`config.mk`:
```
export PLATFORM = ihp-sg13g2
export DESIGN_NAME = ft245_fifo_responder_flat
export DESIGN_NICKNAME = d
export VERILOG_FILES = /design/src/rtl/ft245_pkg.sv /design/src/rtl/ft245_fifo_responder_if.sv /design/src/rtl/ft245_sync_fifo.sv /design/src/rtl/ft245_fifo_responder.sv /design/src/flat_wrapper.sv
export SDC_FILE = /design/constraint.sdc
export NUM_CORES = 1
export LEC_CHECK = 0
export ABC_AREA = 1
export BUFFER_PORTS_ARGS = -buffer_cell sg13g2_buf_2
export CORE_MARGIN = 20
export CORE_UTILIZATION = 50
export CTS_CLUSTER_SIZE = 7
export DETAILED_ROUTE_END_ITERATION = 6
export HOLD_SLACK_MARGIN = 0.12
export MAX_ROUTING_LAYER = Metal4
export PLACE_DENSITY = 0.74
export SLEW_MARGIN = 20
export SYNTH_ARGS = -nofsm -noshare
export SYNTH_HDL_FRONTEND = slang
export SYNTH_HIERARCHICAL = 1
export SYNTH_SLANG_ARGS = --single-unit
```
`constraint.sdc`:
```
create_clock -name CLOCK_50 -period 2.05 [get_ports CLOCK_50]
set_input_delay 0.41 -clock CLOCK_50 [delete_from_list [all_inputs] [get_ports CLOCK_50]]
set_output_delay 0.41 -clock CLOCK_50 [all_outputs]
set_load 0.01 [all_outputs]
```
`src/rtl/ft245_pkg.sv`:
```
// rtl/ft245_pkg.sv - shared FSM states, error bit indices and default sizing for the FT245 responder
package ft245_pkg;

   typedef enum logic [1:0] {
      R_IDLE,
      R_ARMED,
      R_DRIVE,
      R_RECOVER
   } rd_state_e;

   typedef enum logic {
      W_READY,
      W_RECOVER
   } wr_state_e;

   localparam int ERR_OVF = 0;
   localparam int ERR_UNF = 1;
   localparam int ERR_COL = 2;

   localparam int DEF_DEPTH_LOG2   = 4;
   localparam int DEF_RXF_RECOVERY = 2;
   localparam int DEF_TXE_RECOVERY = 2;

endpackage

```
`src/rtl/ft245_fifo_responder_if.sv`:
```
// rtl/ft245_fifo_responder_if.sv - async 245 bus between a USB controller (master) and the chip model (slave)
interface ft245_fifo_responder_if;

   logic       rd_n;
   logic       wr_n;
   logic [7:0] data_in;
   logic [7:0] data_out;
   logic       data_oe;
   logic       rxf_n;
   logic       txe_n;

   modport master (
      output rd_n, wr_n, data_in,
      input  data_out, data_oe, rxf_n, txe_n
   );

   modport slave (
      input  rd_n, wr_n, data_in,
      output data_out, data_oe, rxf_n, txe_n
   );

endinterface

```
`src/rtl/ft245_sync_fifo.sv`:
```
// rtl/ft245_sync_fifo.sv - 8-bit synchronous FIFO with first-word-fall-through head
module ft245_sync_fifo #(
   parameter int DEPTH_LOG2 = 4
) (
   input  logic       clk_i,
   input  logic       rst_i,
   input  logic       push_i,
   input  logic [7:0] push_data_i,
   input  logic       pop_i,
   output logic [7:0] head_o,
   output logic       full_o,
   output logic       empty_o
);

   localparam int DEPTH = 1 << DEPTH_LOG2;
   localparam logic [DEPTH_LOG2-1:0] PTR_ONE  = DEPTH_LOG2'(1);
   localparam logic [DEPTH_LOG2:0]   CNT_ONE  = (DEPTH_LOG2 + 1)'(1);
   localparam logic [DEPTH_LOG2:0]   FULL_CNT = (DEPTH_LOG2 + 1)'(DEPTH);

   logic [7:0]            mem_q [DEPTH];
   logic [DEPTH_LOG2-1:0] wr_ptr_q, wr_ptr_d;
   logic [DEPTH_LOG2-1:0] rd_ptr_q, rd_ptr_d;
   logic [DEPTH_LOG2:0]   count_q, count_d;
   logic                  do_push, do_pop;

   assign full_o  = (count_q == FULL_CNT);
   assign empty_o = (count_q == '0);
   assign do_push = push_i & ~full_o;
   assign do_pop  = pop_i & ~empty_o;
   assign head_o  = mem_q[rd_ptr_q];

   always_comb begin
      wr_ptr_d = wr_ptr_q;
      rd_ptr_d = rd_ptr_q;
      count_d  = count_q;
      if (do_push) wr_ptr_d = wr_ptr_q + PTR_ONE;
      if (do_pop)  rd_ptr_d = rd_ptr_q + PTR_ONE;
      if (do_push && !do_pop)      count_d = count_q + CNT_ONE;
      else if (do_pop && !do_push) count_d = count_q - CNT_ONE;
   end

   always_ff @(posedge clk_i) begin
      if (rst_i) begin
         wr_ptr_q <= '0;
         rd_ptr_q <= '0;
         count_q  <= '0;
      end else begin
         wr_ptr_q <= wr_ptr_d;
         rd_ptr_q <= rd_ptr_d;
         count_q  <= count_d;
      end
   end

   // Storage is left unreset; the pointers alone define validity.
   always_ff @(posedge clk_i) begin
      if (do_push) mem_q[wr_ptr_q] <= push_data_i;
   end

endmodule

```
`src/rtl/ft245_fifo_responder.sv`:
```
// rtl/ft245_fifo_responder.sv - FT232H async 245 FIFO chip-side model with host-side RX/TX byte queues
// Define FT245_SYNC_INPUTS_EN to pass rd_n/wr_n/data_in through 2-flop synchronizers.
module ft245_fifo_responder
   import ft245_pkg::*;
#(
   parameter int DEPTH_LOG2   = DEF_DEPTH_LOG2,
   parameter int RXF_RECOVERY = DEF_RXF_RECOVERY,
   parameter int TXE_RECOVERY = DEF_TXE_RECOVERY
) (
   input  logic       CLOCK_50,
   input  logic       reset,
   ft245_fifo_responder_if.slave bus,
   input  logic [7:0] host_tx_data,
   input  logic       host_tx_valid,
   output logic       host_tx_ready,
   output logic [7:0] host_rx_data,
   output logic       host_rx_valid,
   input  logic       host_rx_ready,
   output logic [2:0] err_flags
);

   localparam logic [7:0] RXF_LOAD = 8'(RXF_RECOVERY);
   localparam logic [7:0] TXE_LOAD = 8'(TXE_RECOVERY);

   logic       rd_s, wr_s;
   logic [7:0] din_s;

`ifdef FT245_SYNC_INPUTS_EN
   logic [1:0] rd_sync_q, wr_sync_q;
   logic [7:0] din_meta_q, din_sync_q;

   always_ff @(posedge CLOCK_50) begin
      if (reset) begin
         rd_sync_q  <= 2'b11;
         wr_sync_q  <= 2'b11;
         din_meta_q <= '0;
         din_sync_q <= '0;
      end else begin
         rd_sync_q  <= {rd_sync_q[0], bus.rd_n};
         wr_sync_q  <= {wr_sync_q[0], bus.wr_n};
         din_meta_q <= bus.data_in;
         din_sync_q <= din_meta_q;
      end
   end

   assign rd_s  = rd_sync_q[1];
   assign wr_s  = wr_sync_q[1];
   assign din_s = din_sync_q;
`else
   assign rd_s  = bus.rd_n;
   assign wr_s  = bus.wr_n;
   assign din_s = bus.data_in;
`endif

   logic       rd_q, wr_q;
   logic       rd_fall, rd_rise, wr_fall, collision;
   rd_state_e  r_state_q, r_state_d;
   wr_state_e  w_state_q, w_state_d;
   logic [7:0] rcnt_q, rcnt_d, wcnt_q, wcnt_d;
   logic [2:0] err_q, err_d;
   logic       rx_pop, tx_push, rx_full, rx_empty, tx_full, tx_empty;
   logic       rxf_n_c, txe_n_c, oe_c;
   logic [7:0] rx_head;

   assign rd_fall   = rd_q & ~rd_s;
   assign rd_rise   = ~rd_q & rd_s;
   assign wr_fall   = wr_q & ~wr_s;
   assign collision = ~rd_s & ~wr_s;

   ft245_sync_fifo #(.DEPTH_LOG2(DEPTH_LOG2)) u_rx_fifo (
      .clk_i       (CLOCK_50),
      .rst_i       (reset),
      .push_i      (host_tx_valid),
      .push_data_i (host_tx_data),
      .pop_i       (rx_pop),
      .head_o      (rx_head),
      .full_o      (rx_full),
      .empty_o     (rx_empty)
   );

   ft245_sync_fifo #(.DEPTH_LOG2(DEPTH_LOG2)) u_tx_fifo (
      .clk_i       (CLOCK_50),
      .rst_i       (reset),
      .push_i      (tx_push),
      .push_data_i (din_s),
      .pop_i       (host_rx_ready),
      .head_o      (host_rx_data),
      .full_o      (tx_full),
      .empty_o     (tx_empty)
   );

   assign host_tx_ready = ~rx_full;
   assign host_rx_valid = ~tx_empty;

   always_comb begin
      r_state_d = r_state_q;
      rcnt_d    = rcnt_q;
      rx_pop    = 1'b0;
      rxf_n_c   = 1'b1;
      oe_c      = 1'b0;
      unique case (r_state_q)
         R_IDLE: begin
            if (!rx_empty) r_state_d = R_ARMED;
         end
         R_ARMED: begin
            rxf_n_c = 1'b0;
            oe_c    = ~rd_s;
            if (rd_fall) r_state_d = R_DRIVE;
         end
         R_DRIVE: begin
            rxf_n_c = 1'b0;
            oe_c    = ~rd_s;
            if (rd_rise) begin
               rx_pop    = 1'b1;
               rxf_n_c   = 1'b1;
               rcnt_d    = RXF_LOAD;
               r_state_d = R_RECOVER;
            end
         end
         R_RECOVER: begin
            if (rcnt_q <= 8'd1) r_state_d = R_IDLE;
            else                rcnt_d    = rcnt_q - 8'd1;
         end
         default: r_state_d = R_IDLE;
      endcase
   end

   // A colliding write strobe is swallowed: no push and no recovery window.
   always_comb begin
      w_state_d = w_state_q;
      wcnt_d    = wcnt_q;
      tx_push   = 1'b0;
      txe_n_c   = ~((w_state_q == W_READY) && !tx_full);
      unique case (w_state_q)
         W_READY: begin
            if (wr_fall && !txe_n_c && !collision) begin
               tx_push   = 1'b1;
               wcnt_d    = TXE_LOAD;
               w_state_d = W_RECOVER;
            end
         end
         W_RECOVER: begin
            if (wcnt_q <= 8'd1) w_state_d = W_READY;
            else                wcnt_d    = wcnt_q - 8'd1;
         end
         default: w_state_d = W_READY;
      endcase
   end

   always_comb begin
      err_d = err_q;
      if (wr_fall && txe_n_c)                err_d[ERR_OVF] = 1'b1;
      if (rd_fall && (r_state_q != R_ARMED)) err_d[ERR_UNF] = 1'b1;
      if (collision)                         err_d[ERR_COL] = 1'b1;
   end

   always_ff @(posedge CLOCK_50) begin
      if (reset) begin
         rd_q      <= 1'b1;
         wr_q      <= 1'b1;
         r_state_q <= R_IDLE;
         w_state_q <= W_READY;
         rcnt_q    <= '0;
         wcnt_q    <= '0;
         err_q     <= '0;
      end else begin
         rd_q      <= rd_s;
         wr_q      <= wr_s;
         r_state_q <= r_state_d;
         w_state_q <= w_state_d;
         rcnt_q    <= rcnt_d;
         wcnt_q    <= wcnt_d;
         err_q     <= err_d;
      end
   end

   assign bus.data_out = rx_head;
   assign bus.data_oe  = oe_c;
   assign bus.rxf_n    = rxf_n_c;
   assign bus.txe_n    = txe_n_c;
   assign err_flags    = err_q;

endmodule

```
`src/flat_wrapper.sv`:
```
// flat-port wrapper written by rule: the top's interface ports become plain ports
module ft245_fifo_responder_flat import ft245_pkg::*;
#(
   parameter int DEPTH_LOG2   = DEF_DEPTH_LOG2,
   parameter int RXF_RECOVERY = DEF_RXF_RECOVERY,
   parameter int TXE_RECOVERY = DEF_TXE_RECOVERY
)
  (CLOCK_50, reset, host_tx_data, host_tx_valid, host_tx_ready, host_rx_data, host_rx_valid, host_rx_ready, err_flags, bus_rd_n, bus_wr_n, bus_data_in, bus_data_out, bus_data_oe, bus_rxf_n, bus_txe_n);
  ft245_fifo_responder_if bus_i ();
  input  logic CLOCK_50;
  input  logic reset;
  input  logic [7:0] host_tx_data;
  input  logic host_tx_valid;
  output logic host_tx_ready;
  output logic [7:0] host_rx_data;
  output logic host_rx_valid;
  input  logic host_rx_ready;
  output logic [2:0] err_flags;
  input wire logic [$bits(bus_i.rd_n)-1:0] bus_rd_n;
  input wire logic [$bits(bus_i.wr_n)-1:0] bus_wr_n;
  input wire logic [$bits(bus_i.data_in)-1:0] bus_data_in;
  output wire logic [$bits(bus_i.data_out)-1:0] bus_data_out;
  output wire logic [$bits(bus_i.data_oe)-1:0] bus_data_oe;
  output wire logic [$bits(bus_i.rxf_n)-1:0] bus_rxf_n;
  output wire logic [$bits(bus_i.txe_n)-1:0] bus_txe_n;
  assign bus_i.rd_n = bus_rd_n;
  assign bus_i.wr_n = bus_wr_n;
  assign bus_i.data_in = bus_data_in;
  assign bus_data_out = bus_i.data_out;
  assign bus_data_oe = bus_i.data_oe;
  assign bus_rxf_n = bus_i.rxf_n;
  assign bus_txe_n = bus_i.txe_n;
  ft245_fifo_responder #(.DEPTH_LOG2(DEPTH_LOG2), .RXF_RECOVERY(RXF_RECOVERY), .TXE_RECOVERY(TXE_RECOVERY)) u_core (.CLOCK_50(CLOCK_50), .reset(reset), .bus(bus_i), .host_tx_data(host_tx_data), .host_tx_valid(host_tx_valid), .host_tx_ready(host_tx_ready), .host_rx_data(host_rx_data), .host_rx_valid(host_rx_valid), .host_rx_ready(host_rx_ready), .err_flags(err_flags));
endmodule
```
==> impl_results.rst, run 1 <==
.. list-table::
   :header-rows: 1

   * - Metric
     - Value
   * - Maximum clock path buffer count
     - 3
   * - Max-fanout violation count
     - 0
   * - Die area
     - about 0.076 mm²
   * - Length of the first detailed-routing pass in iterations
     - 5
   * - Static Leak
     - roughly 1.5 µW
   * - Wire length of the first global-routing pass
     - around 83000 µm
   * - Hold buffer count at cts
     - 0
   * - Destination of the worst register-to-register timing path
     - u_core/u_tx_fifo/mem_q[11][5]$_DFFE_PP_
   * - Critical path capture point type
     - output pin
   * - Path type of the worst min-delay path
     - in -> reg
   * - Fraction of final layout cells with drive strength greater than 1
     - 0.0904
   * - Worst slew slack as a fraction of its limit
     - 0.853
   * - Average vias per placed instance
     - around 5.6
   * - WHS
     - 0.254 ns
   * - Arrival time reported for the critical path endpoint
     - ~1.5 ns
   * - Placement row count
     - 61
   * - Initial core utilization
     - 0.514
   * - Startpoint of the most critical hold path
     - reset
   * - Maximum fanout count along the critical path
     - 8
   * - Overflow left after global routing
     - 0
   * - Number of levels the H-tree was split into
     - 3
   * - Synth unique cells
     - 28
   * - Maximum number of pins on one net before global-route repair
     - 9
   * - TritonCTS buffer count
     - 54
   * - Max-cap viol count
     - 0
   * - Setup TNS
     - 0 ns
   * - Average routed wire per standard cell
     - between 20 and 25 µm
   * - Die span in x
     - 276 µm
   * - Placeable core area
     - roughly 0.054 mm²
   * - Antenna violations before repair
     - 0
   * - Critical Path RT
     - approximately 1.6 ns
   * - Actual slew at the worst max-slew pin
     - 0.370 ns
   * - Maximum clock skew at final layout
     - between 0.01 and 0.015 ns
   * - Syn Inst Count
     - approximately 1800
   * - Post-synthesis sequential element count
     - between 300 and 400
   * - Min Clock Period, post-route
     - a little under 2 ns
   * - Cell area after technology mapping
     - 0.0280 mm²
   * - Power density normalized to cell area
     - 511 mW/mm²
   * - Number of top-level pins
     - 46
   * - Worst IR drop on VDD
     - around 15 mV
   * - Global Route Metal3 Usage
     - 0.147
   * - Final Max Slew Viols
     - 0
   * - Global-route Metal2 utilization
     - 0.211
   * - Depth of the most critical reg-to-reg path
     - 13
   * - Total track usage
     - 0.122
   * - Number of antenna cells inserted
     - 0
   * - Number of global-route vias before repair
     - 13100
   * - Number of remaining DRC errors
     - 0
   * - Mean instance size in the synthesized netlist
     - 15.3 µm²
   * - Setup-violating endpoint count in the final report
     - 0
   * - Cell at the root of the clock tree
     - sg13g2_buf_8
   * - Insertion delay to the later sink of the worst-skew pair
     - 0.32 ns
   * - Sequential cell area
     - approximately 0.015 mm²
   * - Hold Path Depth
     - 2
   * - Tapcells inserted
     - 0
   * - Post-DP HPWL
     - a little under 40000 µm
   * - IO Port Bufs
     - 45
   * - RSZ-0062 raised after global routing
     - no
   * - Vias
     - between 10000 and 15000
   * - Clock Sink Count
     - 314
   * - Sum of routed wire length over all layers
     - about 50000 µm
   * - CTS clock-pin slew for the worst setup and hold paths
     - around 0.020 ns
   * - Share of the clock period used by the worst path
     - 0.941
   * - Sequential share of the synthesized area
     - 0.550
   * - Final estimated routing congestion in global placement
     - slightly above 0.6
   * - Iter 0 DRT Violations
     - 658
   * - Global-route track usage on Metal4
     - 0.00107
   * - WS Path Type
     - reg -> out
   * - Area Overhead vs Synth
     - 19.2%
   * - Most congested layer reported by global routing
     - Metal2
   * - Multi-input gate area in the final layout
     - 0.0106 mm²
   * - Crit Reg-Reg Startpoint
     - u_core/u_tx_fifo/count_q[0]$_SDFFE_PP0P_
   * - Net count of the finished layout
     - about 2300
   * - TritonCTS clock tree
     - done
   * - Ys Warns
     - 6
   * - Height of the chip
     - approximately 280 µm
   * - Critical path launch point type
     - flip-flop
   * - FF-to-FF setup slack
     - roughly 0.27 ns
   * - Worst Hold Path EP
     - u_core/err_flags[2]$_SDFFE_PP0P_
   * - Number of hold-slack violations in the final timing report
     - 0
   * - Run status
     - complete, no violations
   * - Antenna Violating Nets Remaining
     - 0
   * - Number of inserted filler cells in the final layout
     - ~2900
   * - Max Fclk
     - 518 MHz
[cell type report]
type	instances	share of cell area
tie	314	0.0684
clock inverter	1	0.000163
timing repair buffer	209	0.0511
inverter	180	0.0302
clock buffer	57	0.0717
sequential	314	0.462
multi-input combinational	1225	0.317
[critical path: stages (launching register included)]
cell             delay [ns]
sg13g2_dfrbpq_2        0.24
sg13g2_inv_1           0.09
sg13g2_buf_2           0.14
sg13g2_buf_2           0.15
sg13g2_a21oi_1         0.08
sg13g2_o21ai_1         0.07
sg13g2_nand3_1         0.10
sg13g2_and2_1          0.09
sg13g2_a22oi_1         0.13
sg13g2_buf_2           0.13
[power breakdown]
group / switching (µW) / total (µW) / internal [µW]
Sequential: 269 / 9370 / 9100
Combinational: 1340 / 2110 / 773
Clock: 1830 / 5540 / 3700
[kinds of logic after synthesis]
family          count (synthesis)  synth area share
flops                         314             0.550
simple gates                  722             0.213
compound gates                498             0.162
other cells                     3          0.000779
xor+xnor                        5           0.00260
buf+inv                       282            0.0715
[cell usage in the layout, fill, tap and decap left out]
cell type          n
sg13g2_nand2_1   378
sg13g2_nand2_2    40
sg13g2_nand4_1     1
sg13g2_dfrbpq_1  311
sg13g2_a22oi_1     4
sg13g2_buf_2      68
sg13g2_nor2b_1     7
sg13g2_inv_1     173
sg13g2_buf_16     48
sg13g2_a21oi_1   137
sg13g2_xnor2_1     3
sg13g2_nor3_1     19
sg13g2_o21ai_1   357
sg13g2_buf_8      11
sg13g2_tiehi     314
sg13g2_buf_1     135
sg13g2_inv_4       3
sg13g2_buf_4       4
sg13g2_dfrbpq_2    3
sg13g2_and2_1      8
sg13g2_nand2b_2    1
sg13g2_xor2_1      2
sg13g2_nand2b_1   46
sg13g2_inv_2       5
sg13g2_nand3b_1    4
sg13g2_nand3_1   143
sg13g2_nor2b_2     4
sg13g2_nor2_2     13
sg13g2_nor2_1     50
sg13g2_nor3_2      8
[Yosys cell counts (all sizes together)]
master,number,area share
buf,102,0.036
xnor2,3,0.0016
a22oi,4,0.0016
dfrbpq,314,0.55
nor2,63,0.018
and2,8,0.0026
o21ai,357,0.12
nand3,143,0.046
nand2,418,0.11
nand4,1,0.00039
nor3,27,0.011
a21oi,137,0.044
nand3b,4,0.0018
xor2,2,0.0010
nand2b,47,0.015
nor2b,11,0.0041
inv,180,0.036
tiehi,3,0.00078
[worst max-delay path by stage]
stage / cells after the start / slack [ns] / endpoint
after CTS: 9 / 0.008 / host_rx_data[1]
after global placement: 12 / 0.24 / u_core/u_tx_fifo/mem_q[8][1]$_DFFE_PP_
final: 9 / 0.12 / bus_data_out[3]
after floorplan: 13 / 0.51 / u_core/u_tx_fifo/mem_q[15][6]$_DFFE_PP_
after detailed placement: 12 / 0.18 / u_core/u_tx_fifo/mem_q[8][5]$_DFFE_PP_
after global routing: 9 / 0.01 / bus_data_out[7]
[sequential cells by signal (all words and copies together) (netlist names), named ones only]
register / flops
u_core/u_rx_fifo/wr_ptr_q: 4
u_core/u_tx_fifo/rd_ptr_q: 4
u_core/u_rx_fifo/count_q: 5
u_core/err_flags: 3
u_core/u_rx_fifo/rd_ptr_q: 4
u_core/r_state_q: 2
u_core/u_rx_fifo/mem_q: 128
u_core/u_tx_fifo/count_q: 5
u_core/u_tx_fifo/wr_ptr_q: 4
u_core/u_tx_fifo/mem_q: 128
u_core/rcnt_q: 8
u_core/rd_q: 1
u_core/wr_q: 1
u_core/w_state_q: 1
u_core/wcnt_q: 8
[routing by layer]
layer,routed length [µm],vias up
Metal1,-,6878
Metal2,26400,5744
Metal3,23600,280
Metal4,1420,0
Metal5,0,-
[repair_timing]
action | in CTS | in global routing
setup buffers | 0 | 1
endpoints found under the setup margin | 8 | 16
gates resized for setup | 2 | 26
pin swaps | 0 | 1
[per-stage QoR]
step                      total power (µW)  cell area (µm²)  setup WS, ns   util  instances
final                                17000            33300         0.120  0.612       2300
after global routing                 17600            33300        0.0102  0.612       2300
after CTS                            17100            33300       0.00846  0.611       2299
after global placement               11400            30900         0.238  0.567       2241
after floorplan                      10800            30200         0.512      -       2135
after detailed placement             11500            30900         0.183  0.567       2241
No activity file was read; power rests on OpenSTA's default activity.
==> run 2, diff against run 1 <==
Settings changed: CORE_ASPECT_RATIO set to 2.
==> run 2 against run 1 <==
  * Final area is 0.67% higher
  * Combinational power is 2% higher
  * Power is 2.7% higher
  * Cell count is 0.35% higher
  * Wire length is 6.4% higher
  * First-iteration DRC count is 27% higher
  * Critical path depth stayed put
  * Die area is 1.5% higher
  * Via count is 5.5% higher
  * Highest routed layer unchanged
==> impl_results.rst, run 2 (synthesis gave the netlist of run 1 again) <==
.. list-table::
   :header-rows: 1

   * - Metric
     - Value
   * - Number of top-level pins
     - 46 (unchanged)
   * - IO Port Bufs
     - 45 (unchanged)
   * - Iter 0 DRT Violations
     - 837 (+27%)
   * - Maximum fanout count along the critical path
     - 8 (unchanged)
   * - TritonCTS clock tree
     - done
   * - Vias
     - 13600 (+5.5%)
   * - Share of the clock period used by the worst path
     - 0.948 (+0.00620)
   * - TritonCTS buffer count
     - 54 (unchanged)
   * - Destination of the worst register-to-register timing path
     - u_core/u_tx_fifo/mem_q[15][4]$_DFFE_PP_
   * - Pre-CTS setup slack
     - 0.0865 ns (-0.0967 ns)
   * - Post-Route Utilization
     - 0.611 (-0.00127)
   * - CTS clock-pin slew for the worst setup and hold paths
     - 0.02 ns (about the same)
   * - Maximum clock skew at final layout
     - 0.00842 ns (-0.00419 ns)
   * - Number of global-route vias before repair
     - 12700 (-3.0%)
   * - Cell at the root of the clock tree
     - sg13g2_buf_16
   * - Startpoint of the most critical hold path
     - u_core/rcnt_q[7]$_SDFFE_PP0P_
   * - Path type of the worst min-delay path
     - reg -> reg
   * - Average routed wire per standard cell
     - 23.7 µm (+6.1%)
   * - Number of remaining DRC errors
     - 0 (unchanged)
   * - Tapcells inserted
     - 0 (unchanged)
   * - Static Leak
     - 1.52 µW (+2.0%)
   * - Placeable core area
     - 0.0549 mm² (+0.88%)
   * - Number of inserted filler cells in the final layout
     - 2874 (-0.42%)
   * - Worst slew slack as a fraction of its limit
     - 0.856 (+0.00309)
   * - Depth of the most critical reg-to-reg path
     - 15 (+2)
   * - Number of antenna cells inserted
     - 0 (unchanged)
   * - Power density normalized to cell area
     - 521 mW/mm² (+2.0%)
   * - Sum of routed wire length over all layers
     - 54800 µm (+6.4%)
   * - Length of the first detailed-routing pass in iterations
     - 5 (unchanged)
   * - Count of placed standard cells in the final layout, fillers left out
     - 2308 (+0.35%)
   * - Maximum clock path buffer count
     - 3 (unchanged)
   * - Sequential cell area
     - 0.0154 mm² (about the same)
   * - Most common cell after layout, fill and taps aside
     - sg13g2_nand2_1
   * - Critical Path RT
     - 1.64 ns (about the same)
   * - Largest regs
     - u_core/u_rx_fifo/mem_q (128), u_core/u_tx_fifo/mem_q (128)
   * - Total placed cells including tap cells
     - 2245 (+0.18%)
   * - Average vias per placed instance
     - 5.90 (+5.1%)
   * - Commonest non-fill, non-tap cells in the layout
     - sg13g2_nand2_1 (378), sg13g2_o21ai_1 (357), sg13g2_tiehi (314)
   * - Wire length of the first global-routing pass
     - 84400 µm (+1.8%)
   * - FF-to-FF setup slack
     - 0.25 ns (-0.02 ns)
   * - Arrival time reported for the critical path endpoint
     - 1.53 ns (about the same)
   * - Antenna violations before repair
     - 0 (unchanged)
   * - Fraction of final layout cells with drive strength greater than 1
     - 0.0854 (-0.00508)
   * - Number of hold-slack violations in the final timing report
     - 0 (unchanged)
   * - Multi-input gate area in the final layout
     - 0.0106 mm² (unchanged)
   * - Number of levels the H-tree was split into
     - 3 (unchanged)
   * - Setup-violating endpoint count in the final report
     - 0 (unchanged)
   * - Maximum number of pins on one net before global-route repair
     - 9 (unchanged)
   * - Run status
     - complete, no violations
   * - Die span in x
     - 207 µm (-25%)
   * - Critical path launch point type
     - flip-flop
   * - Setup TNS
     - 0 ns (unchanged)
   * - Clock Sink Count
     - 314 (unchanged)
   * - Post-DP HPWL
     - 42400 µm (+7.3%)
   * - Overflow left after global routing
     - 0 (unchanged)
   * - Insertion delay to the later sink of the worst-skew pair
     - 0.28 ns (-0.04 ns)
   * - Total track usage
     - 0.128 (+0.00596)
   * - Die area
     - 0.0776 mm² (+1.5%)
   * - Antenna Violating Nets Remaining
     - 0 (unchanged)
   * - Actual slew at the worst max-slew pin
     - 0.362 ns (-0.00776 ns)
   * - Worst Hold Path EP
     - u_core/rcnt_q[7]$_SDFFE_PP0P_
   * - Min Clock Period, post-route
     - 1.94 ns (+0.0127 ns)
   * - Least setup slack across all paths after layout
     - 0.108 ns (-0.0127 ns)
   * - Critical path capture point type
     - output pin
   * - Area Overhead vs Synth
     - 20.0%
   * - Max Fclk
     - 515 MHz (-0.65%)
   * - Max-cap viol count
     - 0 (unchanged)
   * - Height of the chip
     - 374 µm (+35%)
   * - Hold Path Depth
     - 2 (unchanged)
   * - Final estimated routing congestion in global placement
     - 0.604 (-2.5%)
   * - WS Path Type
     - reg -> out
   * - Initial core utilization
     - 0.509 (-0.00448)
   * - Placement row count
     - 87 (+43%)
   * - Max-fanout violation count
     - 0 (unchanged)
   * - Worst IR drop on VDD
     - 11.6 mV (-21%)
   * - Net count of the finished layout
     - 2328 (+0.34%)
   * - Final Max Slew Viols
     - 0 (unchanged)
   * - Crit Reg-Reg Startpoint
     - u_core/u_tx_fifo/count_q[0]$_SDFFE_PP0P_
   * - WHS
     - 0.274 ns (+0.0206 ns)
## run 2: cell count changes in the layout (fill, tap and decap cells not counted)
cell,delta
sg13g2_buf_8,-9
sg13g2_buf_16,+9
sg13g2_inv_2,+1
sg13g2_dfrbpq_2,-2
sg13g2_buf_4,-2
sg13g2_buf_1,+18
sg13g2_dfrbpq_1,+2
sg13g2_buf_2,-8
sg13g2_inv_1,-1
## run 2: timing repair
action                     in CTS  in global routing
pin swaps                       0                  1
setup endpoints to repair       4                 19
setup buffers                   0                  5
gates resized for setup         2                 12
hold buffers                    0                  0
## run 2: how the worst max path moves through the flow
| stage | start | end | slack (ns) | cells past startpoint |
|---|---|---|---|---|
| floorplan | bus_rd_n | u_core/u_tx_fifo/mem_q[15][6]$_DFFE_PP_ | 0.51 | 13 |
| detailed placement | bus_rd_n | u_core/u_tx_fifo/mem_q[11][3]$_DFFE_PP_ | 0.09 | 12 |
| CTS | flip-flop | host_rx_data[0] | 0.03 | 9 |
| finish | flip-flop | bus_data_out[1] | 0.11 | 9 |
| global route | flip-flop | bus_data_out[2] | -0.002 | 9 |
| global placement | bus_rd_n | u_core/u_tx_fifo/mem_q[11][7]$_DFFE_PP_ | 0.15 | 13 |
## run 2: layer usage
layer / vias up / part of all wire / global-route usage / wire length [µm]
Metal1: 6903 / - / - / -
Metal3: 530 / 0.34 / 0.111 / 18500
Metal5: - / 0 / - / 0
Metal4: 0 / 0.077 / 0.00713 / 4240
Metal2: 6177 / 0.59 / 0.269 / 32000
## run 2: cell type report
type / count / share of cell area
sequential: 314 / 0.458
multi-input combinational: 1225 / 0.315
clock buffer: 57 / 0.0771
tie: 314 / 0.0679
timing repair buffer: 217 / 0.0516
inverter: 180 / 0.0300
clock inverter: 1 / 0.000162
## run 2: power by group
| part | internal [µW] | total, µW | switching [µW] |
|---|---|---|---|
| clock | 4040 | 5940 | 1900 |
| combinational | 791 | 2160 | 1370 |
| sequential | 9100 | 9380 | 275 |
## run 2: worst max-delay path, stage by stage (launching register included)
cell and delay [ns]:
sg13g2_dfrbpq_1 0.27, sg13g2_buf_2 0.18, sg13g2_buf_2 0.13, sg13g2_buf_2 0.12, sg13g2_a21oi_1 0.09, sg13g2_o21ai_1 0.07
sg13g2_nand3_1 0.13, sg13g2_nand3_1 0.08, sg13g2_nand2_1 0.09, sg13g2_buf_2 0.10
## run 2: through the flow
| step | area, µm² | power, µW |
|---|---|---|
| after detailed placement | 30900 | 11600 |
| after global placement | 30900 | 11500 |
| after CTS | 33500 | 17500 |
| after global routing | 33600 | 18100 |
| final | 33600 | 17500 |
| after floorplan | 30200 | 10800 |
==> run 3, diff against run 2 <==
Settings changed: SYNTH_HIERARCHICAL 1 to unset.
==> run 3 against run 2 <==
  * Power decreased by 3.1%
  * Area after synthesis decreased by 1.2%
  * Die area decreased by 1.1%
  * Global-route usage increased by 0.41 points
  * Hold slack improved by 0.0091 ns
  * Wire length decreased by 0.34%
  * Sequential share of layout area increased by 0.34 points
  * Setup slack improved by 0.048 ns
  * Sequential cell count unchanged
  * Clock power about the same
  * Critical endpoint is now bus_data_out[0]
  * Highest routed layer unchanged
==> impl_results.rst, run 3 <==
.. list-table::
   :header-rows: 1

   * - Metric
     - Value
   * - Run status
     - complete, no violations
   * - Cell with the largest stage delay on the worst path
     - sg13g2_dfrbpq_1
   * - Wire length of the first global-routing pass
     - 84200 µm (-0.23%)
   * - WS Path Type
     - reg -> out
   * - Total placed cells including tap cells
     - 2207 (-1.7%)
   * - Total track usage
     - 0.132 (+0.00410)
   * - Height of the chip
     - 372 µm (-0.55%)
   * - Crit Reg-Reg Startpoint
     - u_core.u_tx_fifo.count_q[2]$_SDFFE_PP0P_
   * - Number of hold-slack violations in the final timing report
     - 0 (unchanged)
   * - Count of placed standard cells in the final layout, fillers left out
     - 2265 (-1.9%)
   * - Antenna violations before repair
     - 0 (unchanged)
   * - Setup TNS
     - 0 ns (unchanged)
   * - Initial core utilization
     - 0.507 (-0.00194)
   * - IO Port Bufs
     - 45 (unchanged)
   * - Insertion delay to the later sink of the worst-skew pair
     - 0.28 ns (about the same)
   * - Leading post-synthesis cells by cell area
     - sg13g2_dfrbpq_1 (56%), sg13g2_o21ai_1 (12%), sg13g2_nand2_1 (9.1%)
   * - Cell area after technology mapping
     - 0.0276 mm² (-1.2%)
   * - Worst path cell trace
     - buf_4 -> buf_4 -> buf_1 -> a21oi_1 -> o21ai_1 -> nand3_1 -> nand3_1 -> o21ai_1 -> buf_2
   * - Maximum fanout count along the critical path
     - 8 (unchanged)
   * - Synth unique cells
     - 33 (+18%)
   * - Min Clock Period, post-route
     - 1.89 ns (-0.0482 ns)
   * - Max Fclk
     - 528 MHz (+2.5%)
   * - Tapcells inserted
     - 0 (unchanged)
   * - Destination of the worst register-to-register timing path
     - u_core.u_tx_fifo.mem_q[5][2]$_DFFE_PP_
   * - Overflow left after global routing
     - 0 (unchanged)
   * - Number of remaining DRC errors
     - 0 (unchanged)
   * - Worst slew slack as a fraction of its limit
     - 0.835 (-0.0208)
   * - Most common library cells after synthesis
     - sg13g2_o21ai_1 (374), sg13g2_nand2_1 (348), sg13g2_dfrbpq_1 (314), sg13g2_inv_1 (156), sg13g2_a21oi_1 (138)
   * - Maximum number of pins on one net before global-route repair
     - 9 (unchanged)
   * - Worst IR drop on VDD
     - 8.84 mV (-24%)
   * - TritonCTS buffer count
     - 54 (unchanged)
   * - Clock Sink Count
     - 314 (unchanged)
   * - RSZ-0062 raised after global routing
     - no
   * - Max-fanout violation count
     - 0 (unchanged)
   * - Ys Warns
     - 1 (-5)
   * - Setup bufs post-CTS
     - 0 (unchanged)
   * - Length of the first detailed-routing pass in iterations
     - 5 (unchanged)
   * - Syn Inst Count
     - 1779 (-2.5%)
   * - Sequential share of the synthesized area
     - 0.557 (+0.00691)
   * - Largest stage delay on the critical path
     - 0.19 ns (-0.08 ns)
   * - Placeable core area
     - 0.0545 mm² (-0.86%)
   * - Maximum clock skew at final layout
     - 0.00571 ns (-0.00271 ns)
   * - Synth area leader
     - sg13g2_dfrbpq_1
   * - Placement row count
     - 87 (unchanged)
   * - Final Max Slew Viols
     - 0 (unchanged)
   * - Commonest non-fill, non-tap cells in the layout
     - sg13g2_o21ai_1 (374), sg13g2_nand2_1 (348), sg13g2_tiehi (314)
   * - Number of global-route vias before repair
     - 12500 (-1.3%)
   * - Hold buffer count at cts
     - 0 (unchanged)
   * - Share of the synthesized area in the top cell type
     - 0.557 (+0.00691)
   * - Sequential cell area
     - 0.0154 mm² (unchanged)
   * - Mean instance size in the synthesized netlist
     - 15.5 µm² (+1.3%)
   * - Antenna Violating Nets Remaining
     - 0 (unchanged)
   * - Fraction of final layout cells with drive strength greater than 1
     - 0.0874 (+0.00206)
   * - Post-DP HPWL
     - 41900 µm (-1.2%)
   * - Vias
     - 13400 (-1.3%)
   * - Destination of the critical timing path
     - bus_data_out[0]
   * - Average vias per placed instance
     - 5.93 (+0.60%)
   * - Average routed wire per standard cell
     - 24.1 µm (+1.6%)
   * - Critical Path RT
     - 1.64 ns (about the same)
   * - Number of antenna cells inserted
     - 0 (unchanged)
   * - Setup-violating endpoint count in the final report
     - 0 (unchanged)
   * - Most common cell after layout, fill and taps aside
     - sg13g2_o21ai_1
   * - Static Leak
     - 1.49 µW (-1.9%)
   * - Number of top-level pins
     - 46 (unchanged)
   * - Depth of the most critical reg-to-reg path
     - 9 (-6)
   * - Max-cap viol count
     - 0 (unchanged)
   * - Final estimated routing congestion in global placement
     - 0.598 (-1.1%)
   * - Iter 0 DRT Violations
     - 947 (+13%)
   * - Number of inserted filler cells in the final layout
     - 2879 (+0.17%)
   * - Die span in x
     - 206 µm (-0.50%)
   * - FF-to-FF setup slack
     - 0.41 ns (+0.16 ns)
   * - CTS clock-pin slew for the worst setup and hold paths
     - 0.02 ns (about the same)
   * - Sum of routed wire length over all layers
     - 54600 µm (-0.34%)
   * - Cell at the root of the clock tree
     - sg13g2_buf_16
   * - Post-synthesis sequential element count
     - 314 (unchanged)
   * - Maximum clock path buffer count
     - 3 (unchanged)
   * - Critical path capture point type
     - output pin
   * - Arrival time reported for the critical path endpoint
     - 1.48 ns (-0.05 ns)
   * - Number of levels the H-tree was split into
     - 3 (unchanged)
   * - Dominant register cell in the synthesized netlist
     - sg13g2_dfrbpq_1
   * - TritonCTS clock tree
     - done
   * - Power density normalized to cell area
     - 509 mW/mm² (-2.4%)
   * - Path type of the worst min-delay path
     - reg -> reg
   * - Multi-input gate area in the final layout
     - 0.0103 mm² (-2.3%)
   * - Share of the clock period used by the worst path
     - 0.924 (-0.0235)
   * - Largest regs
     - u_core.u_rx_fifo.mem_q (128), u_core.u_tx_fifo.mem_q (128)
   * - Post-Route Utilization
     - 0.612 (+0.000780)
   * - Actual slew at the worst max-slew pin
     - 0.414 ns (+0.0522 ns)
   * - Die area
     - 0.0768 mm² (-1.1%)
   * - Area Overhead vs Synth
     - 20.6%
   * - Top-count cell post-synth
     - sg13g2_o21ai_1
   * - Net count of the finished layout
     - 2285 (-1.8%)
   * - Critical path launch point type
     - flip-flop
[run 3: power breakdown]
group          internal, µW  switching, µW
Combinational           632           1110
Sequential             9040            220
Clock                  4040           1900
[run 3: how the worst min path moves through the flow]
stage               cells after the start                                      end  slack, ns                                       from
floorplan                               1                                flip-flop       0.26  u_core.u_tx_fifo.rd_ptr_q[3]$_SDFFE_PP0P_
global placement                        2            u_core.wcnt_q[7]$_SDFFE_PP0P_       0.27              u_core.wcnt_q[7]$_SDFFE_PP0P_
detailed placement                      2            u_core.wcnt_q[7]$_SDFFE_PP0P_       0.28              u_core.wcnt_q[7]$_SDFFE_PP0P_
CTS                                     3  u_core.u_tx_fifo.mem_q[15][4]$_DFFE_PP_       0.27                             bus_data_in[4]
global route                            3  u_core.u_tx_fifo.mem_q[15][4]$_DFFE_PP_       0.28                             bus_data_in[4]
finish                                  2            u_core.wcnt_q[7]$_SDFFE_PP0P_       0.28              u_core.wcnt_q[7]$_SDFFE_PP0P_
[run 3: through the flow]
step                power (µW)  hold WS, ns  worst slack [ns]  instance area, µm²
global placement         11000        0.270             0.215               30700
detailed placement       11000        0.277             0.226               30700
finish                   16900        0.283             0.156               33300
CTS                      17000        0.268            0.0395               33300
global route             17500        0.277           0.00106               33300
floorplan                10400        0.257             0.599               29900
[run 3: cell type report]
cell class	instances	share of cell area
Clock buffer	57	0.0776
Timing Repair Buffer	225	0.0546
Sequential cell	314	0.462
Multi-Input combinational cell	1191	0.310
Tie cell	314	0.0684
Clock inverter	1	0.000163
Inverter	163	0.0273
[run 3: layer usage]
layer / wire, µm / global-route usage
Metal2: 32400 / 0.288
Metal3: 17600 / 0.108
Metal4: 4560 / 0.00543
Metal5: 0 / -
[run 3: timing repair]
item / in CTS / in global routing
resized for setup: 2 / 13
endpoints found under the setup margin: 2 / 14
pin swaps: 1 / 3
[run 3: cells by family after synthesis]
family,synth area share
other,0.000263
and+or+nand+nor,0.194
buffers and inverters,0.0690
AOI/OAI and AO/OA,0.177
xor gates and xnor gates,0.00263
DFF,0.557
[run 3: critical path, delay by kind of cell (launching register included)]
family          cells  cell delay (ns)
compound gates      3             0.23
buf+inv             4             0.55
flops               1             0.19
simple gates        2             0.23
